==> src/rtl/clken_pkg.sv <==
// Shared constants for the clock-enable bank: default widths, CPU phase
// mode encoding and the canonical board-level divisors.
package clken_pkg;

  localparam int CNT_W_DEF = 16;
  localparam int PH_W_DEF  = 3;

  // Divisors from the 33.33 MHz core clock used by the board top level.
  localparam int DIV_1KHZ   = 33333;
  localparam int DIV_200KHZ = 166;

  typedef enum logic {
    PH_RUN  = 1'b0,
    PH_STEP = 1'b1
  } ph_mode_e;

endpackage

==> src/rtl/clken_channel.sv <==
// One divide-by-N clock-enable channel: a single-cycle pulse every div cycles
// and a square output that toggles on each pulse.
module clken_channel #(
  parameter int CNT_W = 16
) (
  input  logic             clock,
  input  logic             reset,
  input  logic             en,
  input  logic [CNT_W-1:0] div,
  output logic             pulse,
  output logic             square
);

  logic [CNT_W-1:0] cnt;

  // The >= compare lets a divisor lowered below the running count wrap at once
  // instead of counting all the way round the counter width.
  always_ff @(posedge clock or posedge reset) begin
    if (reset) begin
      cnt    <= '0;
      pulse  <= 1'b0;
      square <= 1'b0;
    end else if (!en || div == '0) begin
      cnt   <= '0;
      pulse <= 1'b0;
    end else if (cnt >= div - CNT_W'(1)) begin
      cnt    <= '0;
      pulse  <= 1'b1;
      square <= ~square;
    end else begin
      cnt   <= cnt + CNT_W'(1);
      pulse <= 1'b0;
    end
  end

endmodule

==> src/rtl/clken_bank.sv <==
// Bank of NUM_CH programmable clock-enable channels plus the CPU phase counter
// with free-run and single-step modes, all on the core clock.
module clken_bank
  import clken_pkg::*;
#(
  parameter int NUM_CH   = 4,
  parameter int CNT_W    = CNT_W_DEF,
  parameter int PH_W     = PH_W_DEF,
  parameter int STEP_INC = 4
) (
  input  logic                    clock,
  input  logic                    reset,
  input  logic [NUM_CH-1:0]       ch_en,
  input  logic [NUM_CH*CNT_W-1:0] ch_div,
  output logic [NUM_CH-1:0]       ch_pulse,
  output logic [NUM_CH-1:0]       ch_square,
  input  logic                    step_enable,
  input  logic                    step,
  output logic [PH_W-1:0]         cpu_phase,
  output logic                    cpu_clk,
  output logic                    cpu_tick
);

  genvar g;
  generate
    for (g = 0; g < NUM_CH; g++) begin : g_ch
      clken_channel #(.CNT_W(CNT_W)) u_ch (
        .clock  (clock),
        .reset  (reset),
        .en     (ch_en[g]),
        .div    (ch_div[g*CNT_W +: CNT_W]),
        .pulse  (ch_pulse[g]),
        .square (ch_square[g])
      );
    end
  endgenerate

  ph_mode_e        mode;
  logic            step_q;
  logic            step_armed;
  logic            step_evt;
  logic [PH_W-1:0] phase_inc;
  logic [PH_W:0]   phase_sum;

  assign mode = ph_mode_e'(step_enable);

  // step_armed masks the first cycle out of reset so a step already held high
  // then only loads step_q and never counts as an edge.
  always_comb begin
    step_evt  = step & ~step_q & step_armed;
    phase_inc = '0;
    if (mode == PH_RUN)
      phase_inc = PH_W'(1);
    else if (step_evt)
      phase_inc = PH_W'(STEP_INC);
    phase_sum = {1'b0, cpu_phase} + {1'b0, phase_inc};
  end

  always_ff @(posedge clock or posedge reset) begin
    if (reset) begin
      step_q     <= 1'b0;
      step_armed <= 1'b0;
      cpu_phase  <= '0;
      cpu_clk    <= 1'b0;
      cpu_tick   <= 1'b0;
    end else begin
      step_q     <= step;
      step_armed <= 1'b1;
      cpu_phase  <= phase_sum[PH_W-1:0];
      cpu_clk    <= phase_sum[PH_W-1];
      cpu_tick   <= phase_sum[PH_W];
    end
  end

endmodule

==> config.mk <==
export PLATFORM = ihp-sg13g2
export DESIGN_NAME = clken_bank
export DESIGN_NICKNAME = d
export VERILOG_FILES = /design/src/rtl/clken_pkg.sv /design/src/rtl/clken_channel.sv /design/src/rtl/clken_bank.sv
export SDC_FILE = /design/constraint.sdc
export NUM_CORES = 1
export LEC_CHECK = 0
export ABC_AREA = 1
export BUFFER_PORTS_ARGS = -buffer_cell sg13g2_buf_2
export CAP_MARGIN = 10
export CORE_UTILIZATION = 45
export DETAILED_ROUTE_END_ITERATION = 8
export GPL_ROUTABILITY_DRIVEN = 1
export HOLD_SLACK_MARGIN = 0.08
export PLACE_DENSITY = 0.63
export SYNTH_ARGS = -nofsm -noshare
export SYNTH_HDL_FRONTEND = slang
export SYNTH_SLANG_ARGS = --single-unit
==> constraint.sdc <==
create_clock -name clock -period 2.8 [get_ports clock]
set_input_delay 0.42 -clock clock [delete_from_list [all_inputs] [get_ports clock]]
set_output_delay 0.42 -clock clock [all_outputs]
set_load 0.05 [all_outputs]
==> ihp-sg13g2_excerpts/config.mk <==
# Some lines of ihp-sg13g2/config.mk
# A value set with ?= is a default, which the design's own settings replace.
export DONT_USE_CELLS += \
sg13g2_lgcp_1 \
sg13g2_sighold \
sg13g2_slgcp_1 \
sg13g2_dfrbp_2
export CORE_MARGIN ?= 17.5
export PLACE_DENSITY ?= 0.65
export MIN_ROUTING_LAYER    ?= Metal2
export MAX_ROUTING_LAYER    ?= Metal5
==> ihp-sg13g2_excerpts/tech.lef <==
# Some lines of ihp-sg13g2/lef/sg13g2_tech.lef
LAYER Metal1
  TYPE ROUTING ;
  DIRECTION HORIZONTAL ;
  PITCH 0.42 ;
  WIDTH 0.16 ;
END Metal1
LAYER Metal2
  TYPE ROUTING ;
  DIRECTION VERTICAL ;
  PITCH 0.48 ;
  WIDTH 0.20 ;
END Metal2
LAYER Metal3
  TYPE ROUTING ;
  DIRECTION HORIZONTAL ;
  PITCH 0.42 ;
  WIDTH 0.20 ;
END Metal3
LAYER Metal4
  TYPE ROUTING ;
  DIRECTION VERTICAL ;
  PITCH 0.48 ;
  WIDTH 0.20 ;
END Metal4
LAYER Metal5
  TYPE ROUTING ;
  DIRECTION HORIZONTAL ;
  PITCH 0.42 ;
  WIDTH 0.20 ;
END Metal5
# Some lines of ihp-sg13g2/lef/sg13g2_stdcell.lef
SITE CoreSite
  CLASS CORE ;
  SIZE 0.48 BY 3.78 ;
END CoreSite
==> ihp-sg13g2_excerpts/setRC.tcl <==
# Some lines of ihp-sg13g2/setRC.tcl
# kohm/um and pF/um, for estimates until the routed wires are extracted.
set_layer_rc -layer Metal2 -resistance 2.53519E-03 -capacitance 1.69121E-04
set_layer_rc -layer Metal3 -resistance 1.54329E-03 -capacitance 1.82832E-04
set_layer_rc -layer Metal4 -resistance 6.31424E-04 -capacitance 1.66454E-04
set_layer_rc -layer Metal5 -resistance 6.84051E-04 -capacitance 8.57431E-05
set_wire_rc -signal -resistance 2.07259E-03 -capacitance 1.73072E-04
set_wire_rc -clock -resistance 2.48603E-03 -capacitance 1.44812E-04
==> ihp-sg13g2_excerpts/cells.lib <==
/* Excerpt of the cell library that the flow read, with its values unchanged. It holds, for a
   selection of cell families, the type with the most total area after synthesis (run 1). It also
   covers part of the worst setup path after synthesis (run 1). Delay tables are given for some arcs
   of that path. Further tables are examples, with their first few index points only. Other cells,
   attributes and tables are omitted. */
/* ihp-sg13g2/lib/sg13g2_stdcell_typ_1p20V_25C.lib */
library (sg13g2_stdcell_typ_1p20V_25C) {
  delay_model : table_lookup;
  capacitive_load_unit (1,pf);
  leakage_power_unit : "1pW";
  time_unit : "1ns";
  voltage_unit : "1V";
  nom_temperature : 25;
  nom_voltage : 1.2;
  operating_conditions (sg13g2_stdcell_typ_1p20V_25C) {
    process : 1;
    temperature : 25;
    voltage : 1.2;
  }
  lu_table_template (TIMING_DELAY_7x7ds1) {
    variable_1 : input_net_transition;
    variable_2 : total_output_net_capacitance;
  }
  power_lut_template (passive_POWER_7x1ds1) {
    variable_1 : input_transition_time;
  }
  cell (sg13g2_dfrbpq_1) {
    area : 48.9888;
    cell_leakage_power : 510.516;
    pin (Q) {
      direction : "output";
      function : "IQ";
      max_capacitance : 0.3;
    }
    pin (CLK) {
      direction : "input";
      capacitance : 0.00276968;
      internal_power () {
        rise_power (passive_POWER_7x1ds1) {
          index_1 ("0.0186, 0.0966");
          values ( \
            "0.0110468, 0.0106605" \
          );
        }
      }
    }
    pin (D) {
      direction : "input";
      capacitance : 0.00141962;
    }
    pin (RESET_B) {
      direction : "input";
      capacitance : 0.00508666;
    }
    ff (IQ,IQN) {
      clear : "RESET_B'";
      clocked_on : "CLK";
      next_state : "D";
    }
  }
  cell (sg13g2_nand2_1) {
    area : 7.2576;
    cell_leakage_power : 81.2456;
    pin (Y) {
      direction : "output";
      function : "!(A*B)";
      max_capacitance : 0.3;
    }
    pin (A) {
      direction : "input";
      capacitance : 0.00288593;
    }
    pin (B) {
      direction : "input";
      capacitance : 0.00297812;
    }
  }
  cell (sg13g2_nand2_2) {
    area : 10.8864;
    pin (Y) {
      direction : "output";
      function : "!(A*B)";
      max_capacitance : 0.6;
      timing () {
        related_pin : "B";
        timing_sense : negative_unate;
        timing_type : combinational;
        cell_fall (TIMING_DELAY_7x7ds1) {
          index_1 ("0.0186, 0.0966, 0.174, 0.3294, 0.6408, 1.263, 2.5074");
          index_2 ("0.001, 0.0468, 0.078, 0.1296, 0.216, 0.36, 0.6");
          values ( \
            "0.0335398, 0.133185, 0.199677, 0.309473, 0.493418, 0.799786, 1.31017", \
            "0.0573555, 0.170153, 0.237361, 0.347459, 0.53152, 0.838136, 1.34871", \
            "0.0707263, 0.201703, 0.271956, 0.383336, 0.567648, 0.874229, 1.38559", \
            "0.0874377, 0.253501, 0.332187, 0.450887, 0.638709, 0.946017, 1.45676", \
            "0.109149, 0.33448, 0.431088, 0.567201, 0.771483, 1.08904, 1.60204", \
            "0.141235, 0.454795, 0.580609, 0.752435, 0.993675, 1.34648, 1.8855", \
            "0.190172, 0.620193, 0.797667, 1.02807, 1.33693, 1.76615, 2.37824" \
          );
        }
      }
    }
    pin (A) {
      direction : "input";
      capacitance : 0.00559162;
    }
    pin (B) {
      direction : "input";
      capacitance : 0.00571313;
    }
  }
  cell (sg13g2_nor2_1) {
    area : 7.2576;
    cell_leakage_power : 82.9235;
    pin (Y) {
      direction : "output";
      function : "!(A+B)";
      max_capacitance : 0.3;
    }
    pin (A) {
      direction : "input";
      capacitance : 0.00304068;
    }
    pin (B) {
      direction : "input";
      capacitance : 0.00291906;
    }
  }
  cell (sg13g2_nor2_2) {
    area : 10.8864;
    pin (Y) {
      direction : "output";
      function : "!(A+B)";
      max_capacitance : 0.3;
      timing () {
        related_pin : "B";
        timing_sense : negative_unate;
        timing_type : combinational;
        cell_rise (TIMING_DELAY_7x7ds1) {
          index_1 ("0.0186, 0.0966, 0.174, 0.3294, 0.6408, 1.263, 2.5074");
          index_2 ("0.001, 0.0234, 0.039, 0.0648, 0.108, 0.18, 0.3");
          values ( \
            "0.0310609, 0.0993172, 0.144975, 0.219761, 0.344584, 0.552478, 0.899323", \
            "0.0515849, 0.133242, 0.179925, 0.255235, 0.380412, 0.588677, 0.935714", \
            "0.062146, 0.161613, 0.212425, 0.289809, 0.415365, 0.623506, 0.970105", \
            "0.0767924, 0.204997, 0.266687, 0.354271, 0.486423, 0.696637, 1.04305", \
            "0.0960221, 0.26652, 0.346924, 0.456857, 0.612191, 0.839146, 1.19266", \
            "0.121341, 0.34647, 0.454533, 0.599503, 0.797765, 1.07213, 1.46405", \
            "0.153764, 0.45101, 0.594452, 0.790402, 1.05603, 1.41106, 1.90204" \
          );
        }
      }
    }
    pin (A) {
      direction : "input";
      capacitance : 0.00580332;
    }
    pin (B) {
      direction : "input";
      capacitance : 0.00560432;
    }
  }
}
# [Yosys cells after proc, flatten, opt, wreduce, memory -nomap -nowiden]
# Index checks and enable logic that the tools add are counted.
[classes] n_reduce_logical=16 addsub=9 div_mod_pow=0 muxes=18 eq_ne=0 shifts=0 magnitude_cmp=4 n_bitwise=11 n_mul=0
[ops] cell="2-to-1 mux 16 bit" count=8
[ops] cell="adder 16 x 1 -> 16 bit, second input constant" count=4
[ops] cell=">= comparator 16 bit" count=4
[ops] cell="zero test 16 bit" count=4
[ops] cell="subtractor 16 x 1 -> 16 bit, second input constant" count=4
[ops] cell="NOT 1 bit" count=9
[ops] cell="2-to-1 mux 1 bit" count=8
[ops] cell="AND reduction 2 bit" count=4
[ops] cell="2-to-1 mux 3 bit" count=2
[ops] cell="adder 3 x 3 -> 4 bit" count=1
[ops] cell="zero test 1 bit" count=4
[ops] cell="logical OR 1 bit" count=4
[ops] cell="bitwise AND 1 bit" count=2
[totals] out_inout_bits=13 inputBits=72 rom_bits=0 ramBits=0 regBits=79 memories=0 word_cells=75 latchBits=0

# [Longest topological paths before layout]
# Gate-level depths: netlist (run 1).
[logic_depth] depth_word=6 ltp_mapped=25

# [Cells and area by module]
# Synthesis (run 1) repeated with hierarchy kept, for this count alone.
[hier_totals] hier_cells=732 hier_area_um2=9766.9
[modules_own_cells] mod="clken_channel" area_per_inst_um2=2311.5 cells_each=175 instances=4
[modules_own_cells] mod="clken_bank" area_per_inst_um2=520.7 cells_each=32 instances=1

# [Worst setup path after synthesis (run 1)]
# OpenSTA, ideal clock, no wires.
[synth_timing] kind="input port to flip-flop" startpoint="input ch_div[1]" endpoint="register g_ch[0].u_ch.cnt[10]" arrival_time_ns=2.015 t_required_ns=2.675 stages=16 path_buffers=1 path_slack_ns=0.660 setup_ns=0.125 cell_sequence="nor2_2 > nand3_1 > nand2b_2 > nor3_2 > nand3_1 > nor2_2 > nand2_2 > nor2_2 > nand4_1 > xor2_1 > a22oi_1 > nand2_2 > nand2_1 > nand2_2 > buf_8 > nor3_2"
[synth_via] elab_chain_cells=4
[synth_rtl] item="start: declaration" line="clken_bank.sv:14" text="input logic [NUM_CH*CNT_W-1:0] ch_div,"
[synth_rtl] item="subtractor 16 x 1 -> 16 bit" line="clken_channel.sv:26" text="end else if (cnt >= div - CNT_W'(1)) begin"
[synth_rtl] item=">= comparator 16 bit" line="clken_channel.sv:26"
[synth_rtl] item="2-to-1 mux 16 bit" line="clken_channel.sv:26"
[synth_rtl] item="2-to-1 mux 16 bit (*)" line="clken_channel.sv:23" text="end else if (!en || div == '0) begin"
[synth_rtl] item="end signal: assignment" line="clken_channel.sv:31" text="cnt <= cnt + CNT_W'(1);"
[synth_rtl] item="end: declaration" line="clken_channel.sv:14" text="logic [CNT_W-1:0] cnt;"
# Mark *: on every way between the ends. The rest lies on a longest branch, timed or not.
# A chain may end at the register's enable or synchronous reset.

# [Worst setup path after layout (run 1)]
[layout_timing] startpoint="input ch_div[1]" endpoint="register g_ch[0].u_ch.cnt[4]"
# The elaborated chain is that of the path after synthesis.

# [Use of the excerpt's cells after synthesis (run 1)]
[synth_cells_by_type] cell="dfrbpq_1" count=78 total_area_um2=3821.1
[synth_cells_by_type] cell="nand2_1" count=138 total_area_um2=1001.5
[synth_cells_by_type] cell="nor2_1" count=125 total_area_um2=907.2
[synth_cells_by_type] cell="nor2_2" count=21 total_area_um2=228.6
[synth_cells_by_type] cell="nand2_2" count=19 total_area_um2=206.8
[synth_cells_by_type] cell="types not in the excerpt (22)" count=363 total_area_um2=3423.4
[synth_cells_by_type] cell="all cells" count=744 total_area_um2=9588.7

# [Slew, load and delay along the worst setup path after synthesis (run 1)]
# OpenSTA, ideal clock, no wires.
[synth_path_start] kind="input port to flip-flop" port_arrival_ns=0.4200
[synth_path_arcs] cell="nor2_2" pins="A->Y" edge_in_out="fall->rise" in_slew_ns=0.0000 load_cap_pF=0.0139 cell_delay_ns=0.0713
[synth_path_arcs] cell="nand3_1" pins="A->Y" edge_in_out="rise->fall" in_slew_ns=0.0728 load_cap_pF=0.0101 cell_delay_ns=0.1202
[synth_path_arcs] cell="nand2b_2" pins="A_N->Y" edge_in_out="fall->fall" in_slew_ns=0.1125 load_cap_pF=0.0133 cell_delay_ns=0.1558
[synth_path_arcs] cell="nor3_2" pins="C->Y" edge_in_out="fall->rise" in_slew_ns=0.0569 load_cap_pF=0.0110 cell_delay_ns=0.1036
[synth_path_arcs] cell="nand3_1" pins="A->Y" edge_in_out="rise->fall" in_slew_ns=0.1092 load_cap_pF=0.0128 cell_delay_ns=0.1512
[synth_path_arcs] cell="nor2_2" pins="B->Y" edge_in_out="fall->rise" in_slew_ns=0.1372 load_cap_pF=0.0108 cell_delay_ns=0.0969
[synth_path_arcs] cell="nand2_2" pins="A->Y" edge_in_out="rise->fall" in_slew_ns=0.0813 load_cap_pF=0.0105 cell_delay_ns=0.0689
[synth_path_arcs] cell="nor2_2" pins="B->Y" edge_in_out="fall->rise" in_slew_ns=0.0538 load_cap_pF=0.0139 cell_delay_ns=0.0830
[synth_path_arcs] cell="nand4_1" pins="A->Y" edge_in_out="rise->fall" in_slew_ns=0.0793 load_cap_pF=0.0079 cell_delay_ns=0.1344
[synth_path_arcs] cell="xor2_1" pins="B->X" edge_in_out="fall->fall" in_slew_ns=0.1292 load_cap_pF=0.0052 cell_delay_ns=0.1329
[synth_path_arcs] cell="a22oi_1" pins="B2->Y" edge_in_out="fall->rise" in_slew_ns=0.0694 load_cap_pF=0.0060 cell_delay_ns=0.0974
[synth_path_arcs] cell="nand2_2" pins="B->Y" edge_in_out="rise->fall" in_slew_ns=0.0925 load_cap_pF=0.0085 cell_delay_ns=0.0745
[synth_path_arcs] cell="nand2_1" pins="A->Y" edge_in_out="fall->rise" in_slew_ns=0.0449 load_cap_pF=0.0057 cell_delay_ns=0.0447
[synth_path_arcs] cell="nand2_2" pins="A->Y" edge_in_out="rise->fall" in_slew_ns=0.0413 load_cap_pF=0.0254 cell_delay_ns=0.0906
[synth_path_arcs] cell="buf_8" pins="A->X" edge_in_out="fall->fall" in_slew_ns=0.0938 load_cap_pF=0.0489 cell_delay_ns=0.1160
[synth_path_arcs] cell="nor3_2" pins="C->Y" edge_in_out="fall->rise" in_slew_ns=0.0359 load_cap_pF=0.0014 cell_delay_ns=0.0533
[synth_capture] arrival_time_ns=2.0148 t_required_ns=2.6750 path_slack_ns=0.6602

==> qor.yml, run 1 <==
status:
  status: "complete, but fails checks"
  violations: "fanout limit"
sta:
  worst_slack_ps: 497.1
  fin_hold_ws_ps: 236.3
  drv_fanout: 1
  min_period_ps: 2303
  rsz0062_at_grt: "false"
  final_hold_viol_count: 0
  max-slew-margin-rel: 0.9108
  finalCritPeriodShare: 0.8225
  skew_ps: 4.306
  finalSetupTns_ps: 0
  worst_slew_pin_slew_ps: 223.6
  slew_violations: 0
  fmax_mhz: 434.2
  setup-violations-final: 0
setup_path:
  cp-start-kind: "input port"
  criticalPathCategory: "input port to register"
  worstPathMaxFanout: 8
  cp_data_required_time_ps: 2960
  endpoint_kind: "register"
  cp.arrival_ps: 2460
routing:
  drt_iter0_drc: 225
  postRouteAntennaNets: 0
  wl_per_cell_um: 17.90
  drt-vias-per-instance: 5.315
  vias: 4544
  drt_pass1_iterations: 4
  drcViolationCount: 0
  routed_wl_um: 15300
layout:
  multi_input_area_sq_um: 4964
  antennaDiodeCount: 0
  layout-drive-gt1-share: 0.1942
  area_growth_pct: 15.86
  fillCellCount: 1281
  fin_nets: 927
  postLayoutCellArea_sq_um: 11110
  regArea_sq_um: 3821
logic_synthesis:
  synthTopCellsByArea: "dfrbpq_1 (40%), nand2_1 (10%), nor2_1 (9.5%)"
  synth_top_cell_area_share: 0.3985
  synth_cell_types: 27
  avgSynthCellArea_sq_um: 12.89
  synth_area_leader_cell: "dfrbpq_1"
  syn-num-nets: 816
  yosysSeqAreaShare: 0.3985
  syn_area_sq_um: 9589
  netlist_instances: 744
  synth-seq-cells: 78
  yosysWarnings: 1
power:
  ir_drop_v: 0.01073
  p_leak_nw: 655.1
  p_total_mw: 3.105
  pwr_density_cell_nw_per_um2: 279.5
clocking:
  cts_tree: "built"
  numCtsBuffers: 17
  cts_sinks: 78
  post-cts-setup-buffers: 0
  worstSkewPairLatency_ps: 300
  cts.clk_slew.worst_paths_ps: 30
  clockBufferDepth: 2
  cts_resized: 0
  postCtsHoldBufs: 0
  clockRootBuffer: "buf_8"
  cts_max_level: 4
global_routing:
  grt_pass1_wl_um: 26410
  grt_overflow_total: 0
  grt_max_degree: 17
  first_global_vias: 4725
  globalRouteTotalUtil: 0.06700
  antenna_found_initial: 0
run:
  maxCapViolCount: 0
place:
  place_congestion: 0.5025
  port_buffers: 84
  dpl.hpwl_um: 12560
  postPlaceCellArea_sq_um: 10350
  place_ws_ps: 168.6
floorplan:
  taps: 0
  die_y_um: 181.0
  fp.dieW_um: 181.0
  num_rows: 38
  dieArea_sq_um: 32750
  core_sq_um: 20890
  start_util: 0.4590
  ios: 85
min_path:
  hold_path.class: "input port to register"
[layout make-up]
cell class | count | share of cell area
timing repair buffer | 106 | 0.08329
multi-input combinational | 535 | 0.4468
inverter | 116 | 0.05683
sequential | 78 | 0.3439
clock inverter | 2 | 0.0009799
clock buffer | 17 | 0.06745
tie | 1 | 0.0006533
[state kept, by name (all words and copies together) (netlist names)]
register	flops
g_ch.u_ch.square	4
g_ch.u_ch.cnt	64
step_q	1
g_ch.u_ch.pulse	4
cpu_phase	2
step_armed	1
cpu_clk	1
cpu_tick	1
[layer usage]
metal | routed length, um | GRT usage
Metal2 | 8792 | 0.1768
Metal3 | 6298 | 0.1001
Metal4 | 210 | 0
Metal5 | 0 | 0
[worst max-delay path: stages]
cell      delay (ps)
buf_2             60
nor2_2            90
nand3_1          170
nand2b_2         180
nor3_2           120
nand3_1          170
nor2_2           110
nand2_2           80
nor2_2           110
nand4_1          160
xor2_1           140
a22oi_1          110
nand2_2           80
nand2_1           50
nand2_2          130
buf_1            180
nor3_1           110
[synth_stat cells (all sizes together)]
| cell | count |
|---|---|
| nand2b | 13 |
| nand4 | 8 |
| dfrbpq | 78 |
| o21ai | 11 |
| a22oi | 10 |
| and2 | 2 |
| inv | 116 |
| tiehi | 1 |
| nor2b | 12 |
| a21oi | 38 |
| nand2 | 157 |
| or2 | 4 |
| xor2 | 12 |
| nor2 | 146 |
| nor4 | 1 |
| nand3b | 1 |
| nor3 | 50 |
| buf | 14 |
| nand3 | 24 |
| xnor2 | 46 |
[path summary, 6_finish.rpt]
path | slack, ps | depth (start not counted) | start | endpoint
setup reg to reg | 710 | 19 | g_ch[2].u_ch.cnt[0] | g_ch[2].u_ch.cnt[15]
hold / removal | 240 | 1 | step | step_q
setup / recovery | 500 | 17 | ch_div[1] | g_ch[0].u_ch.cnt[4]
min in group asynchronous | 460 | 2 | reset | g_ch[2].u_ch.cnt[0]
max in group asynchronous | 1710 | 5 | reset | g_ch[3].u_ch.cnt[13]
hold reg to reg | 290 | 1 | g_ch[0].u_ch.cnt[0] | g_ch[0].u_ch.cnt[0]
[cell families (layout without fill, tap and decap cells)]
group	Yosys count	count (layout)	share of synthesized area
flops	78	78	0.3985
xor+xnor	58	58	0.08780
buf+inv	130	241	0.08307
compound gates	59	59	0.05767
simple gates	418	418	0.3722
other cells	1	1	0.0007569
[metrics by stage]
step,instances,util
floorplan,744,-
global placement,836,0.4954
detailed placement,836,0.4954
CTS,855,0.5318
global route,855,0.5318
finish,855,0.5318
[cells in the final DEF (no fill, tap or decap), drive strengths merged, types with 2 or more instances in the layout]
master / instances
nor3: 50
a22oi: 10
nor2b: 12
nand2: 157
buf: 123
nor2: 146
or2: 4
o21ai: 11
nand4: 8
nand3: 24
xnor2: 46
xor2: 12
inv: 118
dfrbpq: 78
nand2b: 13
and2: 2
a21oi: 38
[report_power, final]
group	internal, mW	switching (mW)
registers	1.57	0.0284
logic	0.109	0.186
clock network	0.856	0.358
total	2.53	0.572
Power figures use the tool's default switching activity.
==> inputs of run 2 (changes only) <==
- ABC_AREA: 1 -> 0
- clock period: 2.8 -> 2.1 ns (I/O delays scaled with it)
==> run 2 against run 1 <==
Net effect: sequential share of layout area decreased by 7.0 points; clock power increased by 34%; the flow still finishes with violations (fanout limit); routed wire length increased by 48%; count of clock-buffer cells in the layout unchanged; critical path type unchanged; worst hold slack got worse by 110 ps; register-to-register slack got worse by 430 ps; synthesized cell count increased by 26%; utilization decreased by 3.0 points; power increased by 39%; area after synthesis increased by 32%; worst setup slack got worse by 230 ps.
==> qor.yml, run 2 <==
status:
  status: "complete, but fails checks"
  violations: "fanout limit"
setup_path:
  critical-path-top-delay-family: "simple AND/OR/NAND/NOR gates"
  path_cells: "buf_2, or4_1, nor3_2, buf_2, buf_8, nand2_2, xor2_1, a221oi_1, a21oi_1, a21oi_1, buf_1, buf_2, nand4_1, o21ai_1"
  cp-start-kind: "input port"
  cpPeakStageDelay_ps: 280  # +100 ps
  cp_data_required_time_ps: 2260  # -700 ps
  cp.arrival_ps: 2000  # -460 ps
  cp_num_buf_inv: 5  # +3
  criticalPathCategory: "input port to register"
  endpoint_kind: "register"
  cp_slowest_cell: "or4_1"
  crit_top_cell: "buf_2"
  worstPathMaxFanout: 7  # -1
floorplan:
  taps: 0  # unchanged
  start_util: 0.4549  # -0.004135
  ios: 85  # unchanged
  core_sq_um: 27860  # +33%
  dieArea_sq_um: 41140  # +26%
  die_y_um: 202.8  # +12%
  num_rows: 44  # +16%
  fp.dieW_um: 202.8  # +12%
sta:
  slew_violations: 0  # unchanged
  drv_fanout: 1  # unchanged
  fmax_mhz: 544.8
  final_hold_viol_count: 0  # unchanged
  finalSetupTns_ps: 0  # unchanged
  rsz0062_at_grt: "false"
  min_period_ps: 1835
  max-slew-margin-rel: 0.8800  # -0.03084
  skew_ps: 3.344  # -0.9612 ps
  worst_slew_pin_slew_ps: 300.9  # +77.32 ps
  setup-violations-final: 0  # unchanged
  finalCritPeriodShare: 0.8740
global_routing:
  globalRouteTotalUtil: 0.07334  # +0.006340
  grt_overflow_total: 0  # unchanged
  first_global_vias: 6431  # +36%
  grt_max_degree: 17  # unchanged
  grt_pass1_wl_um: 37120  # +41%
  antenna_found_initial: 0  # unchanged
logic_synthesis:
  synth_area_leader_cell: "dfrbpq_1"
  synth_cell_types: 40  # +48%
  synth_common_cells: "dfrbpq_1 (78), o21ai_1 (78), xnor2_1 (67)"
  yosysWarnings: 1  # unchanged
  synth_top_cell_area_share: 0.3015  # -0.09698
  syn-num-nets: 1011  # +24%
  synthTopCellsByArea: "dfrbpq_1 (30%), xnor2_1 (7.7%), o21ai_1 (5.6%)"
  syn_area_sq_um: 12670  # +32%
  yosysSeqAreaShare: 0.3015  # -0.09698
  avgSynthCellArea_sq_um: 13.50  # +4.7%
  synth-seq-cells: 78  # unchanged
  synth_ff_type: "dfrbpq_1"
  netlist_instances: 939  # +26%
clocking:
  clockRootBuffer: "buf_8"
  numCtsBuffers: 17  # unchanged
  cts_sinks: 78  # unchanged
  cts_resized: 0  # unchanged
  clockBufferDepth: 2  # unchanged
  worstSkewPairLatency_ps: 290  # about the same
  cts_max_level: 4  # unchanged
  cts_tree: "built"
  postCtsHoldBufs: 0  # unchanged
  post-cts-setup-buffers: 0  # unchanged
  cts.clk_slew.worst_paths_ps: 30  # about the same
layout:
  fillCellCount: 1696  # +32%
  fin_nets: 1110  # +20%
  final_common_cell: "buf_2"
  largest_register_ffs: 64  # unchanged
  reg.largest.list: "g_ch.u_ch.cnt x64, g_ch.u_ch.pulse x4, g_ch.u_ch.square x4"
  regMostFlops: "g_ch.u_ch.cnt"
  area_growth_pct: 10.22
  antennaDiodeCount: 0  # unchanged
  layout-drive-gt1-share: 0.1493  # -0.04483
  postLayoutCellArea_sq_um: 13970  # +26%
  layout_common_cells: "buf_2 (98), o21ai_1 (78), dfrbpq_1 (78), buf_1 (78), xnor2_1 (67)"
  multi_input_area_sq_um: 7512  # +51%
  regArea_sq_um: 3821  # unchanged
routing:
  postRouteAntennaNets: 0  # unchanged
  drt-vias-per-instance: 6.113  # +15%
  drt_iter0_drc: 272  # +21%
  route.metal4.wl_um: 251  # +20%
  wl_per_cell_um: 21.78  # +22%
  drt_pass1_iterations: 4  # unchanged
  vias: 6345  # +40%
  wl_metal2_um: 12740  # +45%
  wl_metal3_um: 9617  # +53%
  drcViolationCount: 0  # unchanged
  routed_wl_um: 22610  # +48%
power:
  ir_drop_v: 0.01373  # +28%
  pwr_density_cell_nw_per_um2: 310.0  # +11%
  power_frac_seq: 0.503  # -0.011
  pwr-share-clk: 0.375  # -0.016
  power_frac_comb: 0.122  # +0.027
  p_leak_nw: 931.9  # +42%
  switching_share: 0.1977  # +0.01357
  net-switching-power_mw: 0.8559  # +50%
  internal_power_mw: 3.473  # +37%
  p_total_mw: 4.330  # +39%
place:
  postPlaceCellArea_sq_um: 13210  # +28%
  place_congestion: 0.4997  # -0.56%
  port_buffers: 84  # unchanged
  dpl.hpwl_um: 18060  # +44%
min_path:
  hold_path.class: "input port to register"
run:
  maxCapViolCount: 0  # unchanged
## run 2: worst paths after layout
kind                                        end  cells past startpoint           startpoint  slack, ps
hold reg to reg             g_ch[1].u_ch.square                      1  g_ch[1].u_ch.square        270
hold / removal                           step_q                      1                 step        120
min in group asynchronous   g_ch[3].u_ch.cnt[5]                      2                reset        410
max in group asynchronous  g_ch[1].u_ch.cnt[10]                      4                reset       1220
setup / recovery            g_ch[2].u_ch.cnt[5]                     14           ch_div[32]        260
setup reg to reg           g_ch[0].u_ch.cnt[15]                      9  g_ch[0].u_ch.cnt[3]        280
## run 2: cell families after synthesis
family,count (synthesis),synth area share
other cells,1,0.0005727
xor+xnor,93,0.1065
mux,7,0.01002
compound gates,191,0.1581
buf+inv,157,0.1052
flops,78,0.3015
simple gates,412,0.3180
## run 2: final cells by class
type	instances	share of cell area
tie cells	1	0.0005195
clock buffers	17	0.05364
clock inverters	2	0.0007793
inverters	55	0.02143
flip-flops and latches	78	0.2735
multi-input cells	703	0.5377
repair buffers	182	0.1124
## run 2: stage by stage
step / hold WS, ps / util / std cells / setup slack, ps
after floorplan: 253.8 / - / 939 / 78.63
after global placement: 268.7 / 0.4741 / 1019 / 8.893
after detailed placement: 267.9 / 0.4741 / 1019 / -25.72
after CTS: 107.1 / 0.5014 / 1038 / 265.5
after global routing: 96.20 / 0.5014 / 1038 / 67.52
final: 123.4 / 0.5014 / 1038 / 264.5
## run 2: metal layers
layer	track usage	up-vias	part of all wire
Metal5	0	-	0
Metal4	0	0	0.011
Metal3	0.1151	60	0.43
Metal2	0.1861	2799	0.56
Metal1	-	3486	-
## run 2: worst register-to-register path: stages (launching register included)
cell and delay, ps:
dfrbpq_1 260, nand4_1 220, nor3_1 170, nand3_1 160, nor2_1 160, nand3_1 150, nor2_1 180, nand4_1 170
xnor2_1 90, and3_1 130
## run 2: power by group through the flow
stage	Sequential (mW)	Combinational (mW)	Clock [mW]
after detailed placement	2.20	0.533	0
after global placement	2.19	0.531	0
after CTS	2.18	0.535	1.65
final	2.18	0.530	1.62
after global routing	2.19	0.579	1.71
after floorplan	2.21	0.366	0
